$ cat src/rtl/prog_clock_divider.sv
// Multi-channel runtime-programmable clock divider with registered clock/tick outputs.
// Divisors load through a valid/ready port and take effect only at a period boundary.
module prog_clock_divider #(
  parameter int unsigned CHANNELS    = 2,
  parameter int unsigned CNT_WIDTH   = 16,
  parameter int unsigned SEL_WIDTH   = 1,
  parameter int unsigned DEFAULT_DIV = 2
) (
  input  logic                 i_clk,
  input  logic                 i_rst_n,
  input  logic [CHANNELS-1:0]  i_en,
  input  logic                 i_cfg_valid,
  output logic                 o_cfg_ready,
  input  logic [SEL_WIDTH-1:0] i_cfg_chan,
  input  logic [CNT_WIDTH-1:0] i_cfg_div,
  output logic                 o_cfg_err,
  output logic [CHANNELS-1:0]  o_pending,
  output logic [CHANNELS-1:0]  o_clk_out,
  output logic [CHANNELS-1:0]  o_tick
);

  localparam logic [CNT_WIDTH-1:0] DefDiv    = CNT_WIDTH'(DEFAULT_DIV);
  localparam logic [SEL_WIDTH:0]   ChanLimit = (SEL_WIDTH + 1)'(CHANNELS);

  logic r_cfg_ready;
  logic r_cfg_err;
  logic w_xfer;
  logic w_reject;
  logic w_accept;

  assign w_xfer   = i_cfg_valid && r_cfg_ready;
  assign w_reject = (i_cfg_div < CNT_WIDTH'(2)) || ({1'b0, i_cfg_chan} >= ChanLimit);
  assign w_accept = w_xfer && !w_reject;

  // Every transfer, accepted or not, costs one cycle of ready.
  always_ff @(posedge i_clk) begin
    if (!i_rst_n) begin
      r_cfg_ready <= 1'b1;
      r_cfg_err   <= 1'b0;
    end else begin
      r_cfg_ready <= !w_xfer;
      r_cfg_err   <= w_xfer && w_reject;
    end
  end

  assign o_cfg_ready = r_cfg_ready;
  assign o_cfg_err   = r_cfg_err;

  for (genvar g = 0; g < CHANNELS; g++) begin : g_chan
    logic [CNT_WIDTH-1:0] r_cnt;
    logic [CNT_WIDTH-1:0] w_cnt_nxt;
    logic [CNT_WIDTH-1:0] r_div_act;
    logic [CNT_WIDTH-1:0] w_div_nxt;
    logic [CNT_WIDTH-1:0] r_shadow;
    logic [CNT_WIDTH-1:0] w_shadow_nxt;
    logic                 r_running;
    logic                 w_running_nxt;
    logic                 r_pending;
    logic                 w_pending_nxt;
    logic                 r_clk;
    logic                 r_tick;
    logic                 w_wrap;
    logic                 w_sel;

    assign w_sel  = w_accept && (i_cfg_chan == SEL_WIDTH'(g));
    assign w_wrap = r_running && i_en[g] && (r_cnt == r_div_act - CNT_WIDTH'(1));

    always_comb begin
      w_cnt_nxt     = r_cnt;
      w_div_nxt     = r_div_act;
      w_shadow_nxt  = r_shadow;
      w_running_nxt = r_running;
      w_pending_nxt = r_pending;

      if (!i_en[g]) begin
        w_running_nxt = 1'b0;
        w_cnt_nxt     = '0;
      end else if (!r_running) begin
        w_running_nxt = 1'b1;
        w_cnt_nxt     = '0;
      end else begin
        w_cnt_nxt = w_wrap ? '0 : r_cnt + CNT_WIDTH'(1);
      end

      if (r_pending && (!r_running || w_wrap)) begin
        w_div_nxt     = r_shadow;
        w_pending_nxt = 1'b0;
      end

      // A same-edge write lands after the apply, so it waits for the next boundary.
      if (w_sel) begin
        w_shadow_nxt  = i_cfg_div;
        w_pending_nxt = 1'b1;
      end
    end

    always_ff @(posedge i_clk) begin
      if (!i_rst_n) begin
        r_cnt     <= '0;
        r_div_act <= DefDiv;
        r_shadow  <= '0;
        r_running <= 1'b0;
        r_pending <= 1'b0;
        r_clk     <= 1'b0;
        r_tick    <= 1'b0;
      end else begin
        r_cnt     <= w_cnt_nxt;
        r_div_act <= w_div_nxt;
        r_shadow  <= w_shadow_nxt;
        r_running <= w_running_nxt;
        r_pending <= w_pending_nxt;
        r_tick    <= w_running_nxt && (w_cnt_nxt == '0);
        r_clk     <= w_running_nxt && (w_cnt_nxt < (w_div_nxt >> 1));
      end
    end

    assert property (@(posedge i_clk) disable iff (!i_rst_n) r_cnt < r_div_act);

    assign o_pending[g] = r_pending;
    assign o_clk_out[g] = r_clk;
    assign o_tick[g]    = r_tick;
  end

endmodule

$ cat config.mk
export PLATFORM = asap7
export DESIGN_NAME = prog_clock_divider
export DESIGN_NICKNAME = d
export VERILOG_FILES = /design/src/rtl/prog_clock_divider.sv
export SDC_FILE = /design/constraint.sdc
export NUM_CORES = 1
export LEC_CHECK = 0
export ABC_AREA = 1
export BUFFER_PORTS_ARGS = -buffer_cell BUFx2_ASAP7_75t_R
export CAP_MARGIN = 40
export CORE_UTILIZATION = 30
export CORNER = WC
export DETAILED_ROUTE_END_ITERATION = 8
export PLACE_DENSITY = 0.45
export SLEW_MARGIN = 20
export SYNTH_ARGS = -nofsm -noshare
export SYNTH_HDL_FRONTEND = slang
export SYNTH_SLANG_ARGS = --single-unit
$ cat constraint.sdc
# times in ps, capacitances in fF
create_clock -name i_clk -period 980 [get_ports i_clk]
set_input_delay 196 -clock i_clk [delete_from_list [all_inputs] [get_ports i_clk]]
set_output_delay 196 -clock i_clk [all_outputs]
set_load 5 [all_outputs]
## Word level (Yosys, flattened, before mapping)

Cells that the tools add are included.

- Bitwise gates (word level): 1
- Reductions and logical operators: 25
- Multiplexer cells: 14
- $lt $le $gt $ge: 3
- Add/subtract/negate cells: 4
- Eq/ne operators: 2

Operator list:

| cell | number |
|---|---|
| $mux W16 | 8 |
| $add A16 B1 Y16 const B | 2 |
| $eq A16 B16 Y1 | 2 |
| $logic_not A16 Y1 | 2 |
| $lt A16 B15 Y1 | 2 |
| $sub A16 B1 Y16 const B | 2 |
| $lt A16 B2 Y1 const B | 1 |
| $logic_and A1 B1 Y1 | 15 |
| $mux W1 | 6 |
| $logic_not A1 Y1 | 4 |
| $reduce_bool A2 Y1 | 2 |
| $logic_or A1 B1 Y1 | 2 |
| $not A1 Y1 | 1 |

- Input port bits: 22
- Output and inout bits: 8
- Flip-flop bits (word level): 106

## Logic depth before layout (Yosys ltp)

- Word-level depth: 8
- Mapped depth: 22
- Depth with buffers taken out: 20

## Worst setup path after synthesis

Ideal clock, no wire load.

- Path kind: register -> register
- Start point: register g_chan[0].r_div_act[0]
- End point: register g_chan[0].r_clk
- Clock period less this slack: 707.5 ps
- Arrival: 677.5 ps
- Slack: 272.5 ps
- Library setup time: 30.0 ps
- Stages on the path, launching flop included: 20
- Path through: DFFHQNx1 -> NAND2x2 -> NOR2x2 -> NAND2x2 -> NOR2x1 -> XOR2x2 -> NOR2x1 -> INVx1 -> NOR2x1 -> NAND3x1 -> OAI21x1 -> BUFx6f -> NAND2x2 -> BUFx6f -> NAND2x2 -> AOI21x1 -> NOR3x1 -> NAND2x1 -> NOR2x1 -> AOI21x1

- Cells in the longest elaborated chain, start to end: 8
- Elaborated cells on any way between the ends: 11
- Classes of those cells: add/sub: 1; order compare: 1; eq/ne: 1; mux: 4; reduce/logical: 4

RTL lines:

| item | RTL line | text |
|---|---|---|
| start, declared | 52 | `logic [CNT_WIDTH-1:0] r_div_act;` |
| start signal, assigned | 100 | `r_div_act <= DefDiv;` |
| start signal, assigned | 108 | `r_div_act <= w_div_nxt;` |
| $sub A16 B1 Y16 * | 66 | `assign w_wrap = r_running && i_en[g] && (r_cnt == r_div_act - CNT_WIDTH'(1));` |
| $eq A16 B16 Y1 * | 66 |  |
| $logic_and A1 B1 Y1 * | 66 |  |
| $mux W16 / $logic_or A1 B1 Y1 (equally long branches) | 82, 85 |  |
| $mux W16 / $logic_and A1 B1 Y1 (equally long branches) | 78, 85 |  |
| $mux W16 (on tied branches) | 75, 85 |  |
| $lt A16 B15 Y1 * | 113 | `r_clk <= w_running_nxt && (w_cnt_nxt < (w_div_nxt >> 1));` |
| $logic_and A1 B1 Y1 * | 113 |  |
| end signal, assigned | 113 |  |
| end, declared | 60 | `logic r_clk;` |

Every way passes the cells marked *; elsewhere a longest branch is shown, timed or not.
A chain may end at the register's enable or synchronous reset.

## Worst setup path in the final report

- Start point: register g_chan[1].r_div_act[4]
- End point: register g_chan[1].r_clk

- Cells in the longest elaborated chain, start to end: 8
- Elaborated cells on any way between the ends: 11
- Classes of those cells: add/sub: 1; order compare: 1; eq/ne: 1; mux: 4; reduce/logical: 4

RTL lines:

| item | RTL line |
|---|---|
| start, declared | 52 |
| start signal, assigned | 100 |
| start signal, assigned | 108 |
| $sub A16 B1 Y16 | 66 |
| $eq A16 B16 Y1 | 66 |
| $logic_and A1 B1 Y1 | 66 |
| $mux W16 / $logic_or A1 B1 Y1 (equally long branches) | 82, 85 |
| $mux W16 / $logic_and A1 B1 Y1 (equally long branches) | 78, 85 |
| $mux W16 (on tied branches) | 75, 85 |
| $lt A16 B15 Y1 * | 113 |
| $logic_and A1 B1 Y1 * | 113 |
| end signal, assigned | 113 |
| end, declared | 60 |

Marks and branches as above.

==> load_flow_metrics.sql <==
INSERT INTO impl_metrics (metric_group, metric, value, unit) VALUES
('status', 'outcome', 'finished, final reports clean', ''),
('detailed_routing', 'drt-pass1-iter-count', '3', ''),
('clock_network', 'cts-htree-levels', '3', ''),
('cells_and_area', 'multiInputGateArea', '81.2', 'um2'),
('setup_path', 'worstSetupPathType', 'reg2reg', ''),
('clock_network', 'cts_hold_repair.buffers', '0', ''),
('sta', 'layout_worst_path_cycle_share', '84.7', '%'),
('run', 'timing.max_cap.violations', '0', ''),
('clock_network', 'cts_repair_resize_count', '0', ''),
('clock_network', 'clk_transition_reported_paths', '50', 'ps'),
('yosys', 'yosys.cell_types.count', '31', ''),
('yosys', 'count_of_mapped_cells_out_of_synthesis', '1034', ''),
('placed_design', 'numPortBuffers', '29', ''),
('sta', 'maxSlewViolCount', '0', ''),
('sta', 'finalHoldViolCount', '0', ''),
('cells_and_area', 'area.sequential', '30.9', 'um2'),
('global_route', 'maximum_number_of_pins_on_one_net_before_global_route_repair', '77', ''),
('die', 'io_pins', '30', ''),
('setup_path', 'timing.critical_path.fanout_max', '14', ''),
('detailed_routing', 'route.layer.m2.wl', '1220', 'um'),
('yosys', 'synth_largest_type_area_fraction', '25.1', '%'),
('yosys', 'async_set_or_reset_register_ratio_after_synthesis', '0', '%'),
('power_and_ir_drop', 'p_total', '238', 'uW'),
('cells_and_area', 'area.growth.synth_to_final', '3.97', '%'),
('clock_network', 'cts_tree', 'done', ''),
('die', 'dieArea', '495', 'um2'),
('placed_design', 'hpwl', '2070', 'um'),
('detailed_routing', 'drc_errors_left', '0', ''),
('detailed_routing', 'drtIter0Drc', '81', ''),
('power_and_ir_drop', 'pwr_density_cell', '1860', 'mW/mm2'),
('global_route', 'track_usage', '6.49', '%'),
('cells_and_area', 'num-fill-cells', '1968', ''),
('die', 'initial_utilization', '30.5', '%'),
('global_route', 'grt_first_pass_wirelength', '4050', 'um'),
('yosys', 'synth-seq-cells', '106', ''),
('setup_path', 'worst-endpoint-arrival', '912', 'ps'),
('sta', 'grt_setup_unrepaired', 'no', ''),
('yosys', 'synth_top_area_cell', 'DFFHQNx1', ''),
('sta', 'period_needed', '830', 'ps'),
('sta', 'max_slew_margin', '33.2', '%'),
('setup_path', 'setup.worst_path.start_class', 'register', ''),
('placed_design', 'weighted_congestion_at_the_end_of_routability_driven_global_placement', '0.553', ''),
('clock_network', 'cts_inserted_buffers', '9', ''),
('clock_network', 'cts.sinks', '106', ''),
('setup_path', 'required', '1062', 'ps'),
('clock_network', 'cts.repair_timing.setup_buffer_count', '0', ''),
('global_route', 'grt_pass1_vias', '7596', ''),
('setup_path', 'category_of_the_worst_setup_path_capture_point', 'register', ''),
('sta', 'count_of_endpoints_failing_setup_in_the_final_report', '0', ''),
('power_and_ir_drop', 'max-vdd-ir-drop', '663', 'uV'),
('global_route', 'overflow', '0', ''),
('placed_design', 'post_dp_cell_area', '126', 'um2'),
('detailed_routing', 'detail-route-antenna-nets', '0', ''),
('cells_and_area', 'antenna_cells', '0', ''),
('die', 'design.core.area', '404', 'um2'),
('setup_path', 'r2r.worst_path.cells', '17', ''),
('yosys', 'netlist_top_cells_count', 'INVx1, NOR2x1, NAND2x1', ''),
('detailed_routing', 'wl', '2610', 'um'),
('hold_path', 'worst_hold_path_ep', 'g_chan[0].r_div_act[0]', ''),
('yosys', 'synth.avg_cell_area', '0.119', 'um2'),
('die', 'die_width', '22.2', 'um'),
('detailed_routing', 'routed-wl-m4', '89', 'um'),
('yosys', 'seq_area_frac_synth', '25.1', '%'),
('setup_path', 'endpoint_of_the_lowest_slack_register_to_register_path', 'g_chan[1].r_clk', ''),
('die', 'fp-row-count', '74', ''),
('detailed_routing', 'routedWlPerCell', '2.20', 'um'),
('hold_path', 'hp-start', 'g_chan[0].r_shadow[0]', ''),
('detailed_routing', 'vias_per_cell', '6.69', ''),
('detailed_routing', 'm3_wirelength', '1270', 'um'),
('cells_and_area', 'nets', '1053', ''),
('sta', 'tightest_slew', '214', 'ps');
sequential cells by signal (all words and copies together), names as in the netlist:
| register | count |
|---|---|
| g_chan.r_cnt | 32 |
| g_chan.r_div_act | 32 |
| g_chan.r_shadow | 32 |
| g_chan.r_clk | 2 |
| g_chan.r_pending | 2 |
| g_chan.r_running | 2 |
| g_chan.r_tick | 2 |
| o_cfg_err | 1 |
| o_cfg_ready | 1 |
how the worst max path moves through the flow:
stage | start | end | slack [ps] | depth (start not counted)
floorplan | g_chan[0].r_div_act[0] | g_chan[0].r_clk | 273 | 19
global placement | i_en[1] | g_chan[1].r_clk | 133 | 17
detailed placement | i_en[1] | g_chan[1].r_clk | 124 | 17
CTS | g_chan[1].r_div_act[4] | g_chan[1].r_clk | 141 | 17
global route | g_chan[1].r_div_act[4] | g_chan[1].r_clk | 106 | 17
finish | g_chan[1].r_div_act[4] | g_chan[1].r_clk | 150 | 17
report_power, final:
| part | internal [mW] | total, mW | leakage (nW) | switching (mW) |
|---|---|---|---|---|
| clock | 0.0276 | 0.0650 | 36.5 | 0.0373 |
| sequential | 0.105 | 0.110 | 280 | 0.00467 |
| combinational | 0.0249 | 0.0627 | 1290 | 0.0366 |
| total | 0.158 | 0.238 | 1600 | 0.0786 |
logic make-up after synthesis:
| kind of cell | Yosys count | synth area share (%) |
|---|---|---|
| xor+xnor | 70 | 9.14 |
| buf+inv | 194 | 8.82 |
| flops | 106 | 25.1 |
| simple gates | 414 | 34.4 |
| compound gates | 250 | 22.5 |
cell usage in the layout (no fill, tap or decap), types with 2 or more instances in the layout:
master,count
BUFx4,9
NOR3x1,16
INVx1,133
NAND2x2,11
OAI21x1,67
OR3x1,2
NOR2x1,135
OA211x2,7
NAND2x1,107
OR5x1,2
XOR2x2,61
XNOR2x2,8
OR4x1,2
BUFx3,2
OR2x2,2
INVx3,3
NAND3x1,50
AND2x2,35
AO21x1,20
OA21x2,63
BUFx2,40
AND4x1,8
INVx5,2
DFFHQNx1,106
AND3x1,36
BUFx6f,2
AOI21x1,92
INVx2,2
NOR2x2,6
through the flow:
stage	std cells	hold slack (ps)	setup slack, ps	utilization [%]
6_report	1184	74.1	150	31.7
3_5_place_dp	1168	79.8	124	31.2
2_1_floorplan	1034	75.6	273	-
5_1_grt	1184	76.7	106	31.7
3_3_place_gp	1168	80.4	133	31.2
4_1_cts	1184	74.5	141	31.7
area by class of cell:
cell class | instances | area share (%)
inverter | 136 | 4.70
multi-input combinational | 734 | 63.5
tap | 148 | 3.37
sequential | 106 | 24.2
clock inverter | 4 | 0.274
clock buffer | 12 | 1.31
timing repair buffer | 44 | 2.65
critical path: stages, from the launching register on:
cell      delay, ps
DFFHQNx1        123
NAND2x1          57
NOR2x1           45
NAND2x2          38
NOR2x2           39
NAND2x2          41
XOR2x1           43
AND2x2           35
NAND3x1          16
OAI21x1          61
NOR2x2           81
NAND2x1          76
INVx1            33
OAI21x1          18
AOI21x1          23
NAND2x1          31
NOR2x1           27
AOI21x1          19
layer usage:
metal,global-route usage (%),part of all wire [%]
M2,15.9,47
M3,13.1,49
M4,1.25,3.4
M5,1.21,1.2
M6,0,0
M7,0,0
Note: power is estimated with default switching activity, not from simulation.
